**config.mk**
```make
export PLATFORM = asap7
export DESIGN_NAME = mac_accumulator_flat
export DESIGN_NICKNAME = d
export VERILOG_FILES = /design/src/rtl/mac_accumulator_if.sv /design/src/rtl/mac_accumulator.sv /design/src/flat_wrapper.sv
export SDC_FILE = /design/constraint.sdc
export NUM_CORES = 1
export LEC_CHECK = 0
export ABC_AREA = 1
export CAP_MARGIN = 20
export CORE_ASPECT_RATIO = 0.7
export CORE_UTILIZATION = 40
export CORNER = BC
export CTS_CLUSTER_DIAMETER = 50
export DETAILED_ROUTE_END_ITERATION = 12
export DONT_BUFFER_PORTS = 1
export PLACE_DENSITY = 0.55
export SYNTH_ARGS = -nofsm -noshare
export SYNTH_HDL_FRONTEND = slang
export SYNTH_SLANG_ARGS = --single-unit
```
**constraint.sdc**
```tcl
# times in ps, capacitances in fF
create_clock -name clk_inv -period 544 [get_ports clk_inv]
set_input_delay 136 -clock clk_inv [delete_from_list [all_inputs] [get_ports clk_inv]]
set_output_delay 136 -clock clk_inv [all_outputs]
set_load 2 [all_outputs]
```
**src/rtl/mac_accumulator_if.sv**
```systemverilog
// Handshake and data bundle between the AND-array lanes, the MAC/search
// accumulator and its result consumer.
interface mac_accumulator_if #(
  parameter int ACC_W = 20
) ();
  logic             start;
  logic             mode_mac;
  logic             in_valid;
  logic             in_last;
  logic             in_ready;
  logic [127:0]     add_flat;
  logic             out_valid;
  logic             out_ready;
  logic [ACC_W-1:0] mac_result;
  logic [15:0]      match_vec;
  logic [4:0]       match_cnt;
  logic             busy;
  logic             err;

  modport slave (
    input  start, mode_mac, in_valid, in_last, add_flat, out_ready,
    output in_ready, out_valid, mac_result, match_vec, match_cnt, busy, err
  );

  modport master (
    output start, mode_mac, in_valid, in_last, add_flat, out_ready,
    input  in_ready, out_valid, mac_result, match_vec, match_cnt, busy, err
  );
endinterface

```
**src/rtl/mac_accumulator.sv**
```systemverilog
// Reduces sixteen 8-bit lanes through a two-stage adder tree and either
// shift-accumulates bit-planes (MAC) or counts match bits (search).
module mac_accumulator #(
  parameter int INPUT_BITS = 8,
  parameter int LANES      = 16,
  parameter int ACC_W      = 12 + INPUT_BITS
) (
  input logic              clk_inv,
  input logic              rst,
  mac_accumulator_if.slave bus
);
  localparam int PAIRS = LANES / 2;
  localparam int CNT_W = $clog2(INPUT_BITS + 1);

  typedef enum logic [1:0] {IDLE, ACCUM, DRAIN, HOLD} state_t;

  state_t                  r_state, w_next;
  logic                    w_inReady, w_outValid, w_busy, w_accept, w_load, w_open;
  logic [1:0]              r_drainCnt;
  logic [PAIRS-1:0][8:0]   w_pair, r_s1Pair;
  logic [LANES-1:0]        w_match, r_s1Match, r_s2Match, r_lastMatch;
  logic                    r_s1Valid, r_s1Last, r_s2Valid, r_s2Last;
  logic [11:0]             w_treeSum, r_s2Sum;
  logic [ACC_W-1:0]        r_acc, r_macResult;
  logic [CNT_W-1:0]        r_beatCnt;
  logic [4:0]              r_lastCnt, r_matchCnt;
  logic [15:0]             r_matchVec;
  logic                    r_mode, r_err;

  always_ff @(posedge clk_inv or posedge rst) begin
    if (rst) r_state <= IDLE;
    else     r_state <= w_next;
  end

  always_comb begin
    w_next     = r_state;
    w_inReady  = 1'b0;
    w_outValid = 1'b0;
    w_busy     = 1'b1;
    case (r_state)
      IDLE: begin
        w_busy = 1'b0;
        if (bus.start) w_next = ACCUM;
      end
      ACCUM: begin
        w_inReady = 1'b1;
        if (bus.in_valid && bus.in_last) w_next = DRAIN;
      end
      DRAIN: if (r_drainCnt == 2'd2) w_next = HOLD;
      HOLD: begin
        w_outValid = 1'b1;
        if (bus.out_ready) w_next = IDLE;
      end
      default: w_next = IDLE;
    endcase
  end

  assign w_accept = w_inReady & bus.in_valid;
  assign w_load   = (r_state == DRAIN) && (r_drainCnt == 2'd2);
  assign w_open   = (r_state == IDLE) && bus.start;

  always_comb begin
    w_pair  = '0;
    w_match = '0;
    for (int i = 0; i < PAIRS; i++)
      w_pair[i] = {1'b0, bus.add_flat[16*i +: 8]} + {1'b0, bus.add_flat[16*i+8 +: 8]};
    for (int i = 0; i < LANES; i++)
      w_match[i] = bus.add_flat[8*i];
  end

  always_comb begin
    w_treeSum = '0;
    for (int i = 0; i < PAIRS; i++)
      w_treeSum = w_treeSum + {3'b0, r_s1Pair[i]};
  end

  // Valid/last flags travel alongside each beat; data registers only load on real beats.
  always_ff @(posedge clk_inv or posedge rst) begin
    if (rst) begin
      r_s1Valid <= 1'b0;
      r_s1Last  <= 1'b0;
      r_s1Pair  <= '0;
      r_s1Match <= '0;
      r_s2Valid <= 1'b0;
      r_s2Last  <= 1'b0;
      r_s2Sum   <= '0;
      r_s2Match <= '0;
    end else begin
      r_s1Valid <= w_accept;
      r_s1Last  <= w_accept & bus.in_last;
      r_s2Valid <= r_s1Valid;
      r_s2Last  <= r_s1Last;
      if (w_accept) begin
        r_s1Pair  <= w_pair;
        r_s1Match <= w_match;
      end
      if (r_s1Valid) begin
        r_s2Sum   <= w_treeSum;
        r_s2Match <= r_s1Match;
      end
    end
  end

  always_ff @(posedge clk_inv or posedge rst) begin
    if (rst) begin
      r_acc       <= '0;
      r_beatCnt   <= '0;
      r_err       <= 1'b0;
      r_mode      <= 1'b0;
      r_lastMatch <= '0;
      r_lastCnt   <= '0;
    end else if (w_open) begin
      r_acc       <= '0;
      r_beatCnt   <= '0;
      r_err       <= 1'b0;
      r_mode      <= bus.mode_mac;
      r_lastMatch <= '0;
      r_lastCnt   <= '0;
    end else begin
      if (r_s2Valid) begin
        if (r_mode) r_acc <= (r_acc << 1) + {{(ACC_W-12){1'b0}}, r_s2Sum};
        else        r_acc <= r_acc + {{(ACC_W-12){1'b0}}, r_s2Sum};
      end
      if (r_s2Valid && r_s2Last) begin
        r_lastMatch <= r_s2Match;
        r_lastCnt   <= r_s2Sum[4:0];
      end
      // Counter saturates; an overrun beat still accumulates but flags the error.
      if (w_accept) begin
        if (r_beatCnt == CNT_W'(INPUT_BITS)) begin
          if (!bus.in_last) r_err <= 1'b1;
        end else begin
          r_beatCnt <= r_beatCnt + 1'b1;
        end
      end
    end
  end

  always_ff @(posedge clk_inv or posedge rst) begin
    if (rst) begin
      r_drainCnt  <= '0;
      r_macResult <= '0;
      r_matchVec  <= '0;
      r_matchCnt  <= '0;
    end else begin
      r_drainCnt <= (r_state == DRAIN) ? r_drainCnt + 2'd1 : 2'd0;
      if (w_load) begin
        r_macResult <= r_acc;
        r_matchVec  <= r_mode ? 16'h0 : r_lastMatch;
        r_matchCnt  <= r_mode ? 5'd0  : r_lastCnt;
      end
    end
  end

  assign bus.in_ready   = w_inReady;
  assign bus.out_valid  = w_outValid;
  assign bus.busy       = w_busy;
  assign bus.err        = r_err;
  assign bus.mac_result = r_macResult;
  assign bus.match_vec  = r_matchVec;
  assign bus.match_cnt  = r_matchCnt;
endmodule

```
**src/flat_wrapper.sv**
```systemverilog
// flat-port wrapper written by rule: the top's interface ports become plain ports
module mac_accumulator_flat 
#(
  parameter int INPUT_BITS = 8,
  parameter int LANES      = 16,
  parameter int ACC_W      = 12 + INPUT_BITS
)
  (clk_inv, rst, bus_start, bus_mode_mac, bus_in_valid, bus_in_last, bus_add_flat, bus_out_ready, bus_in_ready, bus_out_valid, bus_mac_result, bus_match_vec, bus_match_cnt, bus_busy, bus_err);
  mac_accumulator_if #(.ACC_W(ACC_W)) bus_i ();
  input logic clk_inv;
  input logic rst;
  input wire logic [$bits(bus_i.start)-1:0] bus_start;
  input wire logic [$bits(bus_i.mode_mac)-1:0] bus_mode_mac;
  input wire logic [$bits(bus_i.in_valid)-1:0] bus_in_valid;
  input wire logic [$bits(bus_i.in_last)-1:0] bus_in_last;
  input wire logic [$bits(bus_i.add_flat)-1:0] bus_add_flat;
  input wire logic [$bits(bus_i.out_ready)-1:0] bus_out_ready;
  output wire logic [$bits(bus_i.in_ready)-1:0] bus_in_ready;
  output wire logic [$bits(bus_i.out_valid)-1:0] bus_out_valid;
  output wire logic [$bits(bus_i.mac_result)-1:0] bus_mac_result;
  output wire logic [$bits(bus_i.match_vec)-1:0] bus_match_vec;
  output wire logic [$bits(bus_i.match_cnt)-1:0] bus_match_cnt;
  output wire logic [$bits(bus_i.busy)-1:0] bus_busy;
  output wire logic [$bits(bus_i.err)-1:0] bus_err;
  assign bus_i.start = bus_start;
  assign bus_i.mode_mac = bus_mode_mac;
  assign bus_i.in_valid = bus_in_valid;
  assign bus_i.in_last = bus_in_last;
  assign bus_i.add_flat = bus_add_flat;
  assign bus_i.out_ready = bus_out_ready;
  assign bus_in_ready = bus_i.in_ready;
  assign bus_out_valid = bus_i.out_valid;
  assign bus_mac_result = bus_i.mac_result;
  assign bus_match_vec = bus_i.match_vec;
  assign bus_match_cnt = bus_i.match_cnt;
  assign bus_busy = bus_i.busy;
  assign bus_err = bus_i.err;
  mac_accumulator #(.INPUT_BITS(INPUT_BITS), .LANES(LANES), .ACC_W(ACC_W)) u_core (.clk_inv(clk_inv), .rst(rst), .bus(bus_i));
endmodule
```
**asap7_excerpts/config.mk**
```make
# From asap7/config.mk (excerpt)
# A value set with ?= is a default, which the design's own settings replace.
export DONT_USE_CELLS          = *x1p*_ASAP7* *xp*_ASAP7*
export DONT_USE_CELLS          += SDF* ICG*
export MIN_ROUTING_LAYER       ?= M2
export MIN_CLK_ROUTING_LAYER   ?= M4
export MAX_ROUTING_LAYER       ?= M7
```
**asap7_excerpts/tech.lef**
```lef
# From asap7/lef/asap7_tech_1x_201209.lef (excerpt)
LAYER M2
  TYPE ROUTING ;
  DIRECTION HORIZONTAL ;
  WIDTH 0.018 ;
  PITCH 0.045 0.036 ;
END M2
LAYER M3
  TYPE ROUTING ;
  DIRECTION VERTICAL ;
  PITCH 0.036 ;
  WIDTH 0.018 ;
END M3
LAYER M4
  TYPE ROUTING ;
  DIRECTION HORIZONTAL ;
  PITCH 0.048 ;
  WIDTH 0.024 ;
END M4
LAYER M5
  TYPE ROUTING ;
  DIRECTION VERTICAL ;
  PITCH 0.048 ;
  WIDTH 0.024 ;
END M5
LAYER M6
  TYPE ROUTING ;
  DIRECTION HORIZONTAL ;
  PITCH 0.064 ;
  WIDTH 0.032 ;
END M6
LAYER M7
  TYPE ROUTING ;
  DIRECTION VERTICAL ;
  PITCH 0.064 ;
  WIDTH 0.032 ;
  TYPE ROUTING ;
  DIRECTION VERTICAL ;
END M7
# From asap7/lef/asap7sc7p5t_28_R_1x_220121a.lef (excerpt)
SITE asap7sc7p5t
  CLASS CORE ;
  SIZE 0.054 BY 0.270 ;
END asap7sc7p5t
```
**asap7_excerpts/setRC.tcl**
```tcl
# From asap7/setRC.tcl (excerpt)
# Resistance in kohm and capacitance in fF, per um of wire. Final timing uses extracted values instead.
set_layer_rc -layer M2 -resistance 4.62311E-02 -capacitance 1.84542E-01
set_layer_rc -layer M3 -resistance 3.63251E-02 -capacitance 1.53955E-01
set_layer_rc -layer M4 -resistance 2.03083E-02 -capacitance 1.89434E-01
set_layer_rc -layer M5 -resistance 1.93005E-02 -capacitance 1.71593E-01
set_layer_rc -layer M6 -resistance 1.18619E-02 -capacitance 1.76146E-01
set_layer_rc -layer M7 -resistance 1.25311E-02 -capacitance 1.47030E-01
set_wire_rc -signal -resistance 3.23151E-02 -capacitance 1.73323E-01
set_wire_rc -clock -resistance 5.13971E-02 -capacitance 1.44549E-01
```
**asap7_excerpts/cells.lib**
```liberty
/* Parts of the Liberty data used for synthesis and timing (excerpt, values as in the source).
   Cells: for some kinds of gate, the type with the most total area after synthesis of run 1. It
   also covers part of the worst setup path after layout of run 1. Some of that path's arcs have
   their delay table, with only the index points near the path's slews and loads. Of an arc's
   conditions, only those that set its delay on the path are kept. Units and nominal conditions, the
   same in each file, are given once. Other cells, attributes and tables are omitted. */
/* asap7/lib/NLDM/asap7sc7p5t_AO_RVT_FF_nldm_211120.lib.gz */
library (asap7sc7p5t_AO_RVT_FF_nldm_211120) {
  delay_model : table_lookup;
  capacitive_load_unit (1,ff);
  leakage_power_unit : "1pW";
  time_unit : "1ps";
  voltage_unit : "1V";
  nom_temperature : 0;
  nom_voltage : 0.77;
  operating_conditions (PVT_0P77V_0C) {
    process : 1;
    temperature : 0;
    voltage : 0.77;
  }
  lu_table_template (delay_template_7x7_x1) {
    variable_1 : input_net_transition;
    variable_2 : total_output_net_capacitance;
  }
  cell (AO21x1_ASAP7_75t_R) {
    area : 0.08748;
    leakage_power () {
      value : 82.0151;
    }
    pin (Y) {
      direction : output;
      function : "(A1 * A2) + (B)";
      max_capacitance : 46.08;
      timing () {
        related_pin : "B";
        timing_sense : positive_unate;
        timing_type : combinational;
        when : "(!A1 * A2)";
        cell_fall (delay_template_7x7_x1) {
          index_1 ("5, 10");
          index_2 ("0.72, 1.44");
          values ( \
            "14.9859, 17.1689", \
            "16.1007, 18.2854" \
          );
        }
      }
    }
    pin (A1) {
      direction : input;
      capacitance : 0.620008;
    }
    pin (A2) {
      direction : input;
      capacitance : 0.634173;
    }
    pin (B) {
      direction : input;
      capacitance : 0.634463;
    }
  }
}
/* asap7/lib/NLDM/asap7sc7p5t_INVBUF_RVT_FF_nldm_220122.lib.gz */
library (asap7sc7p5t_INVBUF_RVT_FF_nldm_211120) {
  lu_table_template (delay_template_7x7_x1) {
    variable_1 : input_net_transition;
    variable_2 : total_output_net_capacitance;
  }
  cell (BUFx3_ASAP7_75t_R) {
    area : 0.08748;
    pin (Y) {
      direction : output;
      function : "A";
      max_capacitance : 92.16;
      timing () {
        related_pin : "A";
        timing_sense : positive_unate;
        timing_type : combinational;
        cell_fall (delay_template_7x7_x1) {
          index_1 ("20, 40");
          index_2 ("1.44, 2.88");
          values ( \
            "16.8735, 18.4813", \
            "21.4569, 23.1935" \
          );
        }
      }
    }
    pin (A) {
      direction : input;
      capacitance : 0.693513;
    }
  }
  cell (INVx1_ASAP7_75t_R) {
    area : 0.04374;
    leakage_power () {
      value : 32.6162;
    }
    pin (Y) {
      direction : output;
      function : "!A";
      max_capacitance : 46.08;
      timing () {
        related_pin : "A";
        timing_sense : negative_unate;
        timing_type : combinational;
        cell_fall (delay_template_7x7_x1) {
          index_1 ("5, 10, 20");
          index_2 ("1.44, 2.88, 5.76");
          values ( \
            "6.37879, 9.72935, 16.3992", \
            "7.93671, 11.3697, 17.9746", \
            "10.1602, 14.3589, 21.2492" \
          );
        }
      }
    }
    pin (A) {
      direction : input;
      capacitance : 0.683716;
    }
  }
}
/* asap7/lib/NLDM/asap7sc7p5t_OA_RVT_FF_nldm_211120.lib.gz */
library (asap7sc7p5t_OA_RVT_FF_nldm_211120) {
  lu_table_template (delay_template_7x7_x1) {
    variable_1 : input_net_transition;
    variable_2 : total_output_net_capacitance;
  }
  cell (OAI21x1_ASAP7_75t_R) {
    area : 0.11664;
    pin (Y) {
      direction : output;
      function : "(!A1 * !A2) + (!B)";
      max_capacitance : 46.08;
      timing () {
        related_pin : "B";
        timing_sense : negative_unate;
        timing_type : combinational;
        when : "(!A1 * A2)";
        cell_rise (delay_template_7x7_x1) {
          index_1 ("10, 20");
          index_2 ("0.72, 1.44, 2.88");
          values ( \
            "5.77036, 7.0775, 9.24196", \
            "7.50921, 9.28714, 12.1151" \
          );
        }
      }
    }
    pin (A1) {
      direction : input;
      capacitance : 1.23921;
    }
    pin (A2) {
      direction : input;
      capacitance : 1.07892;
    }
    pin (B) {
      direction : input;
      capacitance : 1.37889;
    }
  }
}
/* asap7/lib/NLDM/asap7sc7p5t_SIMPLE_RVT_FF_nldm_211120.lib.gz */
library (asap7sc7p5t_SIMPLE_RVT_FF_nldm_250407) {
  lu_table_template (delay_template_7x7) {
    variable_1 : input_net_transition;
    variable_2 : total_output_net_capacitance;
  }
  cell (FAx1_ASAP7_75t_R) {
    area : 0.20412;
    cell_leakage_power : 145.43;
    leakage_power () {
      value : 145.43;
    }
    pin (CON) {
      direction : output;
      function : "(!A * !B) + (!A * !CI) + (!B * !CI)";
      max_capacitance : 46.08;
      timing () {
        related_pin : "CI";
        timing_sense : negative_unate;
        timing_type : combinational;
        when : "(!A * B)";
        cell_rise (delay_template_7x7) {
          index_1 ("10, 20, 40");
          index_2 ("0.72, 1.44, 2.88");
          values ( \
            "14.9002, 18.8075, 26.4331", \
            "17.9819, 21.8717, 29.5052", \
            "23.0376, 27.7676, 35.8551" \
          );
        }
      }
    }
    pin (SN) {
      direction : output;
      function : "(A * B * !CI) + (A * !B * CI) + (!A * B * CI) + (!A * !B * !CI)";
      max_capacitance : 46.08;
    }
    pin (A) {
      direction : input;
      capacitance : 2.04328;
    }
    pin (B) {
      direction : input;
      capacitance : 2.24198;
    }
    pin (CI) {
      direction : input;
      capacitance : 1.65129;
    }
  }
  cell (NAND2x1_ASAP7_75t_R) {
    area : 0.08748;
    pin (Y) {
      direction : output;
      function : "(!A) + (!B)";
      max_capacitance : 46.08;
      timing () {
        related_pin : "A";
        timing_sense : negative_unate;
        timing_type : combinational;
        cell_rise (delay_template_7x7) {
          index_1 ("10, 20, 40");
          index_2 ("1.44, 2.88, 5.76");
          values ( \
            "11.4082, 15.3268, 23.0008", \
            "14.6909, 18.764, 26.4519", \
            "19.5726, 24.8797, 33.49" \
          );
        }
      }
    }
    pin (A) {
      direction : input;
      capacitance : 1.07898;
    }
    pin (B) {
      direction : input;
      capacitance : 1.08055;
    }
  }
  cell (NOR2x1_ASAP7_75t_R) {
    area : 0.08748;
    pin (Y) {
      direction : output;
      function : "(!A * !B)";
      max_capacitance : 46.08;
      timing () {
        related_pin : "A";
        timing_sense : negative_unate;
        timing_type : combinational;
        cell_fall (delay_template_7x7) {
          index_1 ("20, 40");
          index_2 ("1.44, 2.88");
          values ( \
            "13.0528, 16.8839", \
            "16.8677, 21.8466" \
          );
        }
      }
    }
    pin (A) {
      direction : input;
      capacitance : 1.08944;
    }
    pin (B) {
      direction : input;
      capacitance : 1.10419;
    }
  }
}
/* asap7/lib/NLDM/asap7sc7p5t_SEQ_RVT_FF_nldm_220123.lib */
library (asap7sc7p5t_SEQ_RVT_FF_nldm_220123) {
  cell (DFFASRHQNx1_ASAP7_75t_R) {
    area : 0.37908;
    leakage_power () {
      value : 190.671;
    }
    pin (QN) {
      direction : output;
      function : "IQN";
      max_capacitance : 46.08;
    }
    pin (CLK) {
      direction : input;
      capacitance : 0.503152;
    }
    pin (D) {
      direction : input;
      capacitance : 0.623429;
    }
    pin (RESETN) {
      direction : input;
      capacitance : 0.802909;
    }
    pin (SETN) {
      direction : input;
      capacitance : 1.16446;
    }
    ff (IQN,IQNN) {
      clear : "!SETN";
      clocked_on : "CLK";
      next_state : "!D";
      preset : "!RESETN";
    }
  }
}
```
---- Yosys cells after proc, flatten, opt, wreduce, memory -nomap -nowiden ----
Index checks and enable logic that the tools add are counted.
W data, S select, Z words.
cells by class
  $add $sub $neg .......................... 19
  equal/unequal tests ..................... 11
  multiplexer cells ....................... 25
  bitwise logic cells ..................... 2
  reductions and logical operators ........ 12
operators with widths
  cell                   count
  $add A12 B9 Y12        6
  $add A8 B8 Y9          8
  $mux W20               3
  $mux W16               3
  $add A20 B12 Y20       2
  $mux W5                3
  $mux W4                3
  $add A9 B9 Y10         1
  $mux W2                5
  $pmux W2 S4            1
  $reduce_bool A2 Y1     4
  $mux W1                7
  $eq A2 B2 Y1 const B   3
  $ne A2 B1 Y1 const B   3
  $ne A2 B2 Y1 const B   3
  $add A4 B1 Y4 const B  1
  $eq A4 B4 Y1 const B   1
  $logic_and A1 B1 Y1    4
  $reduce_and A4 Y1      1
  $reduce_and A3 Y1      1
  $add A2 B1 Y2 const B  1
  $and A1 B1 Y1          2
  $eq A2 B1 Y1 const B   1
  $logic_not A2 Y1       1
  $reduce_and A2 Y1      1
storage, ports and cells
  flip-flop bits (word level) ............. 212
  input port bits ......................... 135
  logic and storage cells ................. 95

---- Longest topological paths before layout ----
Gate-level depths: netlist of run 1.
  depth after elaboration ................. 7
  gate-level depth with buffers ........... 26
  mapped depth without buffers ............ 26

---- Least setup slack after synthesis of run 1 ----
Ideal clock, no wire load.
  path kind ............................... reg-to-reg
  start point ............................. reg u_core.r_s1Pair[0] in the netlist's numbering
  end point ............................... reg u_core.r_s2Sum[10]
  setup time .............................. 15.0 ps
  data arrival time ....................... 545.5 ps
  required time ........................... 529.0 ps
  setup slack ............................. -16.5 ps
  stages on the path, launching flop included .. 24
  buffers on the path ..................... 0
  period minus slack after synthesis ...... 560.5 ps
  cell sequence ........................... DFFASRHQNx1 > INVx1 > NAND2x1 > INVx1 > FAx1 > XOR2x2 > FAx1 > FAx1 > FAx1 > FAx1 > INVx1 > FAx1 > INVx1 > FAx1 > MAJx2 > AO21x1 > AOI211x1 > AO21x1 > NOR2x1 > OA21x2 > INVx1 > AOI21x1 > OAI21x1 > NAND2x1
between the ends
  longest elaborated chain between the ends .. 7
RTL lines
  what                          line                   source
  start, declared               mac_accumulator.sv:20  logic [PAIRS-1:0][8:0] w_pair, r_s1Pair;
  start signal, assigned        mac_accumulator.sv:94  r_s1Pair <= w_pair;
  $add A9 B9 Y10                mac_accumulator.sv:74  w_treeSum = w_treeSum + {3'b0, r_s1Pair[i]};
  $add A12 B9 Y12 (6 in a row)  mac_accumulator.sv:74
  end signal, assigned          mac_accumulator.sv:98  r_s2Sum <= w_treeSum;
  end, declared                 mac_accumulator.sv:23  logic [11:0] w_treeSum, r_s2Sum;
No other way between the ends.
A chain may end at the register's enable or synchronous reset.

---- Worst setup path after layout of run 1 ----
  start point ............................. reg u_core.r_s1Pair[0] in the netlist's numbering
  end point ............................... reg u_core.r_s2Sum[11]
Same word-level chain as after synthesis.

---- Cells and area after synthesis of run 1, for the excerpt's cell types ----
instances and area
  cell type         count  area (µm²)
  DFFASRHQNx1       212    80.365
  FAx1              95     19.391
  AO21x1            182    15.921
  INVx1             282    12.335
  NOR2x1            138    12.072
  OAI21x1           50     5.832
  NAND2x1           45     3.937
  BUFx3             2      0.175
  other types (31)  395    44.017
  all cells         1401   194.045

---- Cell delays on the worst setup path of the routed design of run 1 ----
Extracted parasitics: loads include the wires, and delays are computed at the effective capacitance, not at the whole load.
start of the path
  path kind ............................... reg-to-reg
  launch clock arrival .................... 60.6 ps
arcs
  cell type         timing arc  edges         input wire delay (ps)  slew at the input (ps)  load capacitance (fF)  arc delay (ps)
  DFFASRHQNx1       CLK to QN   rise to rise  0.0                    13.5                    1.58                   43.5
  INVx1             A to Y      rise to fall  0.1                    19.3                    1.90                   11.3
  NAND2x1           A to Y      fall to rise  0.1                    14.3                    1.53                   13.0
  INVx1             A to Y      rise to fall  0.1                    15.4                    1.69                   9.8
  FAx1              CI to CON   fall to rise  0.1                    12.3                    1.87                   21.7
  OA211x2           A1 to Y     rise to rise  0.1                    36.7                    1.34                   27.0
  AOI21x1           B to Y      rise to fall  0.1                    10.2                    2.10                   9.3
  AO221x1           B2 to Y     fall to fall  0.2                    20.2                    1.41                   26.2
  OAI21x1           B to Y      fall to rise  0.1                    12.3                    2.18                   8.7
  NOR2x1            A to Y      rise to fall  0.1                    21.6                    1.48                   13.4
  OAI22x1           A2 to Y     fall to rise  0.1                    14.6                    1.20                   11.3
  XOR2x2            B to Y      rise to rise  0.1                    19.3                    2.19                   29.4
  [... 4 more ...]  --          --            --                     --                      --                     --
  FAx1              CON to SN   rise to fall  0.0                    41.9                    1.85                   19.8
  FAx1              CI to SN    fall to fall  0.1                    40.6                    1.74                   49.4
  FAx1              CI to CON   fall to rise  0.2                    39.7                    1.73                   29.3
  FAx1              CON to SN   rise to fall  0.0                    40.2                    0.77                   14.1
  BUFx3             A to Y      fall to fall  0.1                    26.2                    1.78                   18.7
  XNOR2x2           B to Y      fall to rise  0.1                    7.1                     1.37                   20.8
  AND2x2            A to Y      rise to rise  0.1                    9.0                     0.66                   14.1
  AO21x1            A1 to Y     rise to rise  0.0                    6.1                     1.93                   16.1
  NAND2x1           A to Y      rise to fall  0.1                    14.8                    1.28                   8.4
  AND2x2            B to Y      fall to fall  0.1                    10.0                    0.67                   14.4
  AO21x1            B to Y      fall to fall  0.0                    5.4                     1.32                   16.9
  AOI21x1           A1 to Y     fall to rise  0.1                    10.2                    0.66                   7.9
end of the path
  data arrival time ....................... 596.1 ps
  required time ........................... 592.7 ps
  setup slack ............................. -3.4 ps

==> results of run 1 <==
logic make-up after synthesis:
logic type               synth area share, %
AO/OA/AOI/OAI                           20.4
XOR/XNOR                                4.55
adder cells (fa/ha/maj)                 10.3
buffers and inverters                   8.97
flip-flops                              41.4
other                                 0.0225
AND/OR/NAND/NOR                         14.4
layout make-up:
type                            instances  area share [%]
Multi-Input combinational cell        840            45.4
Sequential cell                       212            37.9
Inverter                              288            6.04
Tie cell                              212            4.37
Tap cell                              168            2.31
Clock buffer                           19            2.21
Timing Repair Buffer                   33            1.66
Clock inverter                          1          0.0481
cell usage in the layout, fill, tap and decap left out, types with 6 or more instances in the layout:
cell type    count
AND2x2          39
AND3x1          63
AO21x1         182
AO221x1          7
AO22x1          18
AO32x1          28
AOI21x1         21
AOI22x1          8
BUFx16f         11
BUFx3           27
DFFASRHQNx1    212
FAx1            95
INVx1          279
INVx2            6
NAND2x1         45
NOR2x1         137
OA21x2          38
OAI21x1         50
OAI22x1         18
OR2x2           11
TIEHIx1        212
XNOR2x2          8
XOR2x2          46
through the flow:
step,setup WS (ps),TNS (ps),std cells,hold slack (ps),instance area [um2]
final,-3.39,-3.39,1773,34.4,212
after floorplan,2.37,0,1612,30.8,203
after global placement,-2.37,-2.37,1739,31.5,205
after CTS,-4.35,-5.02,1767,32.7,211
after global routing,-26.4,-74.1,1773,34.1,212
after detailed placement,-6.66,-14.5,1740,31.7,206
worst max-delay path, cell delays in order, from the launching register on:
cell and delay (ps):
DFFASRHQNx1 43, INVx1 11, NAND2x1 13, INVx1 10, FAx1 22, OA211x2 27, AOI21x1 9, AO221x1 26
OAI21x1 9, NOR2x1 13, OAI22x1 11, XOR2x2 29, FAx1 39, INVx1 14, FAx1 45, FAx1 49
FAx1 43, BUFx3 19, XNOR2x2 21, AND2x2 14, AO21x1 16, NAND2x1 8, AND2x2 14, AO21x1 17
AOI21x1 8
path summary, 6_finish.rpt:
path                                                     to  slack, ps  depth (start not counted)
min in group asynchronous   u_core.r_s1Pair[38]$_DFFE_PP0P_         71                          1
min                               u_core.r_s2Last$_DFF_PP0_         34                          1
max                          u_core.r_s2Sum[11]$_DFFE_PP0P_         -3                         24
max in group asynchronous  u_core.r_s2Match[14]$_DFFE_PP0P_        363                          3
min reg2reg                       u_core.r_s2Last$_DFF_PP0_         34                          1
max reg2reg                  u_core.r_s2Sum[11]$_DFFE_PP0P_         -3                         24
registers in the layout, summed over array words and instances (netlist names):
name,cells
u_core.r_s2Match,16
u_core.r_s1Valid,1
u_core.r_s1Last,1
u_core.r_s2Valid,1
u_core.r_s1Pair,72
u_core.bus.err,1
u_core.r_s2Sum,12
u_core.r_drainCnt,2
u_core.r_s1Match,16
u_core.r_mode,1
u_core.r_s2Last,1
u_core.r_lastMatch,16
u_core.r_beatCnt,4
u_core.bus.match_cnt,5
u_core.bus.mac_result,20
u_core.r_state,2
u_core.bus.match_vec,16
u_core.r_acc,20
u_core.r_lastCnt,5
metal layers:
layer  share of wire [%]  vias to the layer above  GRT usage (%)  wire, um
M7                     0                        -              0         0
M6                     0                        0              0         0
M5                   4.2                        0           1.82       167
M4                   7.9                      136           2.30       314
M3                    46                      625           16.2      1840
M2                    42                     7034           20.6      1660
M1                     -                     4429              -         -
repair_timing:
item / CTS / global route
setup buffers: 7 / 5
gates resized for setup: 1 / 1
pin swaps: 4 / 16
endpoints found under the setup margin: 3 / 5
==> results.toml, run 1 <==
[setup_path]
r2r_start = "u_core.r_s1Pair[0]$_DFFE_PP0P_"
worst-path-max-fanout = 2
critPathArrivalTime_ps = 596
start_kind = "register"
worst_setup_path_end_kind = "register"
worstPathRequired_ps = 593
crit_path_start = "u_core.r_s1Pair[0]$_DFFE_PP0P_"
critPathKind = "register to register"

[timing]
hold_viol_final = 0
setup_viol = 1
tightest_slew_ps = 197
slew_headroom_pct = 38.3
layout_worst_path_cycle_share_pct = 101
setup_ws_ps = -3.39
period_minus_slack_ps = 547
fmax_mhz = 1830
clock-skew-final_ps = 6.17
rsz0062_at_grt = "true"
slew_viol_final = 0

[logic_synthesis]
synth-main-ff-cell = "DFFASRHQNx1"
ys_async_sr_fraction_pct = 100
ys_top_cells_by_count = "INVx1, DFFASRHQNx1, AO21x1"
synth_top_area_share_pct = 41.4
yosysWarningCount = 1
yosysTopAreaCell = "DFFASRHQNx1"
seq_area_frac_synth_pct = 41.4
synth.area.top_cells = "DFFASRHQNx1, FAx1, AO21x1"
ys_seq_elements = 212
synth_cell_types = 39
avgSynthCellArea_um2 = 0.139
netlist_area_um2 = 194
synth.most_common_cell = "INVx1"
synth_cells = 1401

[place]
routabilityCongestion = 0.570
port_buffers = 0
hpwl_um = 3080

[clock_network]
cts_buffer_depth = 3
clock_sinks = 212
numCtsBuffers = 13
clock_latency_ps = 63
clk_pin_slew_ps = 14
h-tree-depth = 1
cts-root-buf = "BUFx8"
cts_tree = "done"
ctsHoldBuffers = 0

[die]
placement_rows = 67
initial_core_util_pct = 40.8
die-width_um = 28.3
fp.dieH_um = 20.4
die_area_um2 = 579
io_pins = 180
core_area_um2 = 476

[min_path]
hold_path_class = "register to register"
hp-start = "u_core.r_s1Last$_DFF_PP0_"

[global_routing]
grt_overflow_total = 0
grt_pass1_vias = 11100
grt_max_degree = 62
grt_pass1_wl_um = 6160
grtUsageTotal_pct = 8.34

[finish]
syn_to_final_growth_pct = 9.23
final_util_pct = 44.6
multi_input_area_um2 = 96.3
regArea_um2 = 80.4
drive_gt1_share_pct = 13.8
n_fill_cell = 2532
final_nets = 1830
n_antenna_cell = 0

[drt]
drc = 0
via_per_inst = 6.89
vias = 12200
detail_route.wl_per_cell_um = 2.25
drtAntennaViolNets = 0
drt_iter0_drc = 352
dr.pass1.iters = 4
wirelength_um = 3980

[flow_run]
cap_viol_max_count = 0

[run_status]
violations = "setup timing"
status = "finished, violations left"
Power of run 1 is left out: the tool's default activity adds up to more than one toggle a clock period on the data nets, which glitch-free logic cannot reach.
==> run 2, diff against run 1 <==
--- a/config.mk
+++ b/config.mk
@@ -8,12 +8,12 @@
 export ABC_AREA = 1
 export CAP_MARGIN = 20
 export CORE_ASPECT_RATIO = 0.7
-export CORE_UTILIZATION = 40
+export CORE_UTILIZATION = 54
 export CORNER = BC
 export CTS_CLUSTER_DIAMETER = 50
 export DETAILED_ROUTE_END_ITERATION = 12
 export DONT_BUFFER_PORTS = 1
-export PLACE_DENSITY = 0.55
+export PLACE_DENSITY = 0.7
 export SYNTH_ARGS = -nofsm -noshare
 export SYNTH_HDL_FRONTEND = slang
 export SYNTH_SLANG_ARGS = --single-unit
==> run 2 against run 1 <==
The flow still finishes with violations (setup timing). Setup slack got worse by 10 ps. Utilization grew 15 points. Highest routed layer unchanged. First-iteration DRC count rose by 1.7%. Critical path type unchanged.
==> results.toml, run 2 (synthesis gave the netlist of run 1 again) <==
[timing]
slew_viol_final = 0
fmax_mhz = 1790
hold_viol_final = 0
setup_viol = 3
tightest_slew_ps = 243
clock-skew-final_ps = 7.13
setup_ws_ps = -13.9
slew_headroom_pct = 24.2
period_minus_slack_ps = 558
layout_worst_path_cycle_share_pct = 103
rsz0062_at_grt = "true"
hold_slack_ps = 33.5

[finish]
final_cell_area_um2 = 210
regArea_um2 = 80.4
final_cell_mix = "INVx1, DFFASRHQNx1, TIEHIx1"
syn_to_final_growth_pct = 8.02
drive_gt1_share_pct = 13.6
largest_register_ffs = 72
final_common_cell = "INVx1"
n_antenna_cell = 0
n_fill_cell = 1908
final_nets = 1826
multi_input_area_um2 = 96.3
top_register = "u_core.r_s1Pair"

[setup_path]
critPathKind = "register to register"
r2r_cells = 24
r2r_start = "u_core.r_s1Pair[0]$_DFFE_PP0P_"
worstPathRequired_ps = 587
critPathArrivalTime_ps = 601
worst-path-max-fanout = 3
start_kind = "register"
worst_setup_path_end_kind = "register"
rr_endpoint = "u_core.r_s2Sum[11]$_DFFE_PP0P_"
reg2reg_slack_ps = -14

[clock_network]
cts_tree = "done"
clock_sinks = 212
clock_latency_ps = 62
cts_buffer_depth = 3
clk_pin_slew_ps = 14
cts-root-buf = "BUFx8"
h-tree-depth = 1
numCtsBuffers = 12

[place]
dp_slack_ps = -14.4
hpwl_um = 2910
routabilityCongestion = 0.587
post_dp_cell_area_um2 = 204
port_buffers = 0

[drt]
vias = 12400
dr.pass1.iters = 4
drtAntennaViolNets = 0
drc = 0
drt_iter0_drc = 358
wirelength_um = 3730
via_per_inst = 7.21
detail_route.wl_per_cell_um = 2.17

[min_path]
hp-start = "u_core.r_s1Last$_DFF_PP0_"
worst_hold_path.endpoint = "u_core.r_s2Last$_DFF_PP0_"
hold_path_class = "register to register"
hold_depth = 1

[run_status]
status = "finished, violations left"
violations = "setup timing"

[die]
io_pins = 180
core_area_um2 = 354
die_area_um2 = 440
initial_core_util_pct = 54.8
fp.dieH_um = 17.9
die-width_um = 24.7
placement_rows = 58

[global_routing]
grtUsageTotal_pct = 10.2
grt_pass1_vias = 11100
grt_pass1_wl_um = 5900
grt_max_degree = 82
grt_overflow_total = 0

[flow_run]
cap_viol_max_count = 0
## run 2: cell count changes in the layout (fill, tap and decap cells not counted)
cell	previous run	this run
BUFx2	2	0
BUFx3	27	25
BUFx12	2	1
BUFx12f	1	0
BUFx16f	11	10
BUFx6f	4	5
BUFx8	5	6
INVx3	1	2
INVx5	1	0
## run 2: metrics by stage
| stage | utilization [%] | setup TNS [ps] | std cells |
|---|---|---|---|
| after floorplan | - | 0 | 1612 |
| after global placement | 57.5 | -1.89 | 1687 |
| after detailed placement | 57.5 | -35.7 | 1687 |
| after CTS | 59.0 | -32.5 | 1711 |
| after global routing | 59.2 | -102 | 1716 |
| final | 59.2 | -29.8 | 1716 |
## run 2: what timing repair did
action                     4_1_cts  5_1_grt
gates resized for setup          1        1
pin swaps                        9        8
hold buffers                     0        0
setup endpoints to repair        3        5
setup buffers                    6        3
## run 2: area by class of cell
class / instances / area share (%)
clock inverter: 1 / 0.0348
sequential: 212 / 38.3
clock buffer: 17 / 2.14
multi-input combinational: 840 / 45.9
tap: 116 / 1.61
tie: 212 / 4.42
timing repair buffer: 30 / 1.39
inverter: 288 / 6.11
## run 2: metal layers
layer  global-route usage, %  share of wire, %  routed length (um)  vias to the layer above
M1                         -                 -                   -                     4425
M2                      26.2                39                1450                     7027
M3                      19.2                46                1720                      807
M4                      3.37                12                 441                      121
M5                      2.01               3.4                 127                        0
M6                         0                 0                   0                        0
M7                         0                 0                   0                        -
## run 2: critical path: stages, from the launching register on
cell         delay [ps]
DFFASRHQNx1          43
INVx1                11
NAND2x1              14
INVx1                11
FAx1                 23
OA211x2              27
AOI21x1               8
AO221x1              25
OAI21x1               9
NOR2x1               11
OAI22x1              10
XOR2x2               24
FAx1                 43
INVx1                13
FAx1                 49
FAx1                 55
FAx1                 43
BUFx3                19
XNOR2x2              21
AND2x2               14
AO21x1               16
NAND2x1               8
AND2x2               15
AO21x1               16
AOI21x1               9
## run 2: how the worst max path moves through the flow
| stage | startpoint | endpoint | slack [ps] | depth (start not counted) |
|---|---|---|---|---|
| after floorplan | u_core.r_s1Pair[0]$_DFFE_PP0P_ | u_core.r_s2Sum[10]$_DFFE_PP0P_ | 2 | 23 |
| after global placement | u_core.r_s1Pair[0]$_DFFE_PP0P_ | u_core.r_s2Sum[11]$_DFFE_PP0P_ | -2 | 23 |
| after detailed placement | u_core.r_s1Pair[0]$_DFFE_PP0P_ | u_core.r_s2Sum[10]$_DFFE_PP0P_ | -14 | 23 |
| after CTS | u_core.r_s1Pair[0]$_DFFE_PP0P_ | u_core.r_s2Sum[11]$_DFFE_PP0P_ | -15 | 24 |
| after global routing | u_core.r_s1Pair[0]$_DFFE_PP0P_ | u_core.r_s2Sum[11]$_DFFE_PP0P_ | -35 | 24 |
| final | u_core.r_s1Pair[0]$_DFFE_PP0P_ | u_core.r_s2Sum[11]$_DFFE_PP0P_ | -14 | 24 |
Power of run 2 is left out for the same reason.
==> run 3, diff against run 2 <==
--- a/config.mk
+++ b/config.mk
@@ -13,6 +13,7 @@
 export CTS_CLUSTER_DIAMETER = 50
 export DETAILED_ROUTE_END_ITERATION = 12
 export DONT_BUFFER_PORTS = 1
+export MAX_ROUTING_LAYER = M5
 export PLACE_DENSITY = 0.7
 export SYNTH_ARGS = -nofsm -noshare
 export SYNTH_HDL_FRONTEND = slang
==> run 3 against run 2 <==
The run still ends with setup timing unresolved. Setup slack improved by 4.3 ps. Via count decreased by 0.77%. Non-clock buffer count fell by 1. Clock-buffer cell count is 1 higher. Final area is essentially flat. First-iteration DRC count fell by 5.6%. Critical endpoint is now u_core.r_s2Sum[10]$_DFFE_PP0P_. Largest cell class unchanged.
==> results.toml, run 3 (synthesis gave the netlist of run 1 again) <==
[die]
fp.dieH_um = 17.9
io_pins = 180
core_area_um2 = 354
die-width_um = 24.7
die_area_um2 = 440
placement_rows = 58
initial_core_util_pct = 54.8

[finish]
n_antenna_cell = 0
final_cell_mix = "INVx1, DFFASRHQNx1, TIEHIx1"
drive_gt1_share_pct = 13.6
final_util_pct = 59.1
final_common_cell = "INVx1"
final_cell_area_um2 = 209
top_register = "u_core.r_s1Pair"
final_nets = 1826
syn_to_final_growth_pct = 7.94
largest_register_ffs = 72
multi_input_area_um2 = 96.3
regArea_um2 = 80.4
n_fill_cell = 1879

[setup_path]
critPathKind = "register to register"
r2r_start = "u_core.r_s1Pair[9]$_DFFE_PP0P_"
worstPathRequired_ps = 589
critPathArrivalTime_ps = 599
worst-path-max-fanout = 3
reg2reg_slack_ps = -10
r2r_cells = 24
worst_setup_path_end_kind = "register"
start_kind = "register"
rr_endpoint = "u_core.r_s2Sum[10]$_DFFE_PP0P_"

[global_routing]
grtUsageTotal_pct = 13.4
grt_pass1_wl_um = 5900
grt_overflow_total = 0
grt_max_degree = 82
grt_pass1_vias = 11100

[clock_network]
clock_sinks = 212
h-tree-depth = 1
numCtsBuffers = 13
clock_latency_ps = 62
clk_pin_slew_ps = 13
cts-root-buf = "BUFx8"
cts_buffer_depth = 3
cts_tree = "done"

[timing]
rsz0062_at_grt = "true"
period_minus_slack_ps = 554
slew_headroom_pct = 20.2
slew_viol_final = 0
hold_viol_final = 0
clock-skew-final_ps = 6.14
setup_viol = 3
setup_ws_ps = -9.55
tightest_slew_ps = 256
fmax_mhz = 1810
layout_worst_path_cycle_share_pct = 102

[min_path]
hp-start = "u_core.r_s1Last$_DFF_PP0_"
hold_depth = 1
hold_path_class = "register to register"
worst_hold_path.endpoint = "u_core.r_s2Last$_DFF_PP0_"

[drt]
drt_iter0_drc = 338
drtAntennaViolNets = 0
dr.pass1.iters = 4
wirelength_um = 3720
drc = 0
detail_route.wl_per_cell_um = 2.17
vias = 12300
via_per_inst = 7.15

[place]
post_dp_cell_area_um2 = 204
hpwl_um = 2900
port_buffers = 0
routabilityCongestion = 0.663

[run_status]
status = "finished, violations left"
violations = "setup timing"

[flow_run]
cap_viol_max_count = 0
==> run 3: what timing repair did <==
item                                   4_1_cts  5_1_grt
endpoints found under the hold margin        0        0
gates resized for setup                      1        1
setup buffers                                7        3
hold buffers                                 0        0
setup endpoints to repair                    3        4
pin swaps                                   10       13
==> run 3: worst max path at each step <==
stage	start	endpoint	cells past startpoint
2_1_floorplan	u_core.r_s1Pair[0]$_DFFE_PP0P_	u_core.r_s2Sum[10]$_DFFE_PP0P_	23
3_3_place_gp	u_core.r_s1Pair[0]$_DFFE_PP0P_	u_core.r_s2Sum[11]$_DFFE_PP0P_	23
3_5_place_dp	u_core.r_s1Pair[0]$_DFFE_PP0P_	u_core.r_s2Sum[10]$_DFFE_PP0P_	23
4_1_cts	u_core.r_s1Pair[0]$_DFFE_PP0P_	u_core.r_s2Sum[11]$_DFFE_PP0P_	24
5_1_grt	u_core.r_s1Pair[9]$_DFFE_PP0P_	u_core.r_s2Sum[10]$_DFFE_PP0P_	24
6_report	u_core.r_s1Pair[9]$_DFFE_PP0P_	u_core.r_s2Sum[10]$_DFFE_PP0P_	24
==> run 3: area by class of cell <==
class,instances,share of cell area (%)
Clock buffer,18,2.13
Clock inverter,2,0.0766
Inverter,288,6.11
Multi-Input combinational cell,840,46.0
Sequential cell,212,38.4
Tap cell,116,1.61
Tie cell,212,4.43
Timing Repair Buffer,29,1.29
==> run 3: critical path: stages (launching register included) <==
cell	delay (ps)
DFFASRHQNx1	43
INVx1	13
NAND2x1	11
INVx1	11
FAx1	19
OA211x2	29
AOI21x1	12
AO221x1	23
OAI21x1	11
BUFx3	15
XOR2x2	24
FAx1	42
FAx1	52
FAx1	36
INVx1	14
FAx1	47
XOR2x2	35
AOI211x1	13
AO21x1	21
NOR2x1	10
OA21x2	20
INVx2	6
AOI21x1	10
OAI21x1	8
NAND2x1	11
==> run 3: routing by layer <==
metal | wire length (um) | part of all wire (%) | up-vias | global-route usage [%]
M1 | - | - | 4424 | -
M2 | 1460 | 39 | 6963 | 26.5
M3 | 1710 | 46 | 773 | 19.2
M4 | 414 | 11 | 125 | 2.96
M5 | 138 | 3.7 | 0 | 2.11
M6 | 0 | 0 | 0 | -
M7 | 0 | 0 | - | -
==> run 3: per-stage QoR <==
step	worst slack [ps]	instances	hold slack, ps	setup TNS, ps
2_1_floorplan	2.37	1612	30.8	0
5_1_grt	-34.4	1717	33.6	-95.7
3_5_place_dp	-14.4	1687	36.8	-32.7
6_report	-9.55	1717	31.5	-20.9
3_3_place_gp	-1.91	1687	36.9	-1.91
4_1_cts	-14.9	1714	34.0	-35.3
Power of run 3 is left out for the same reason.
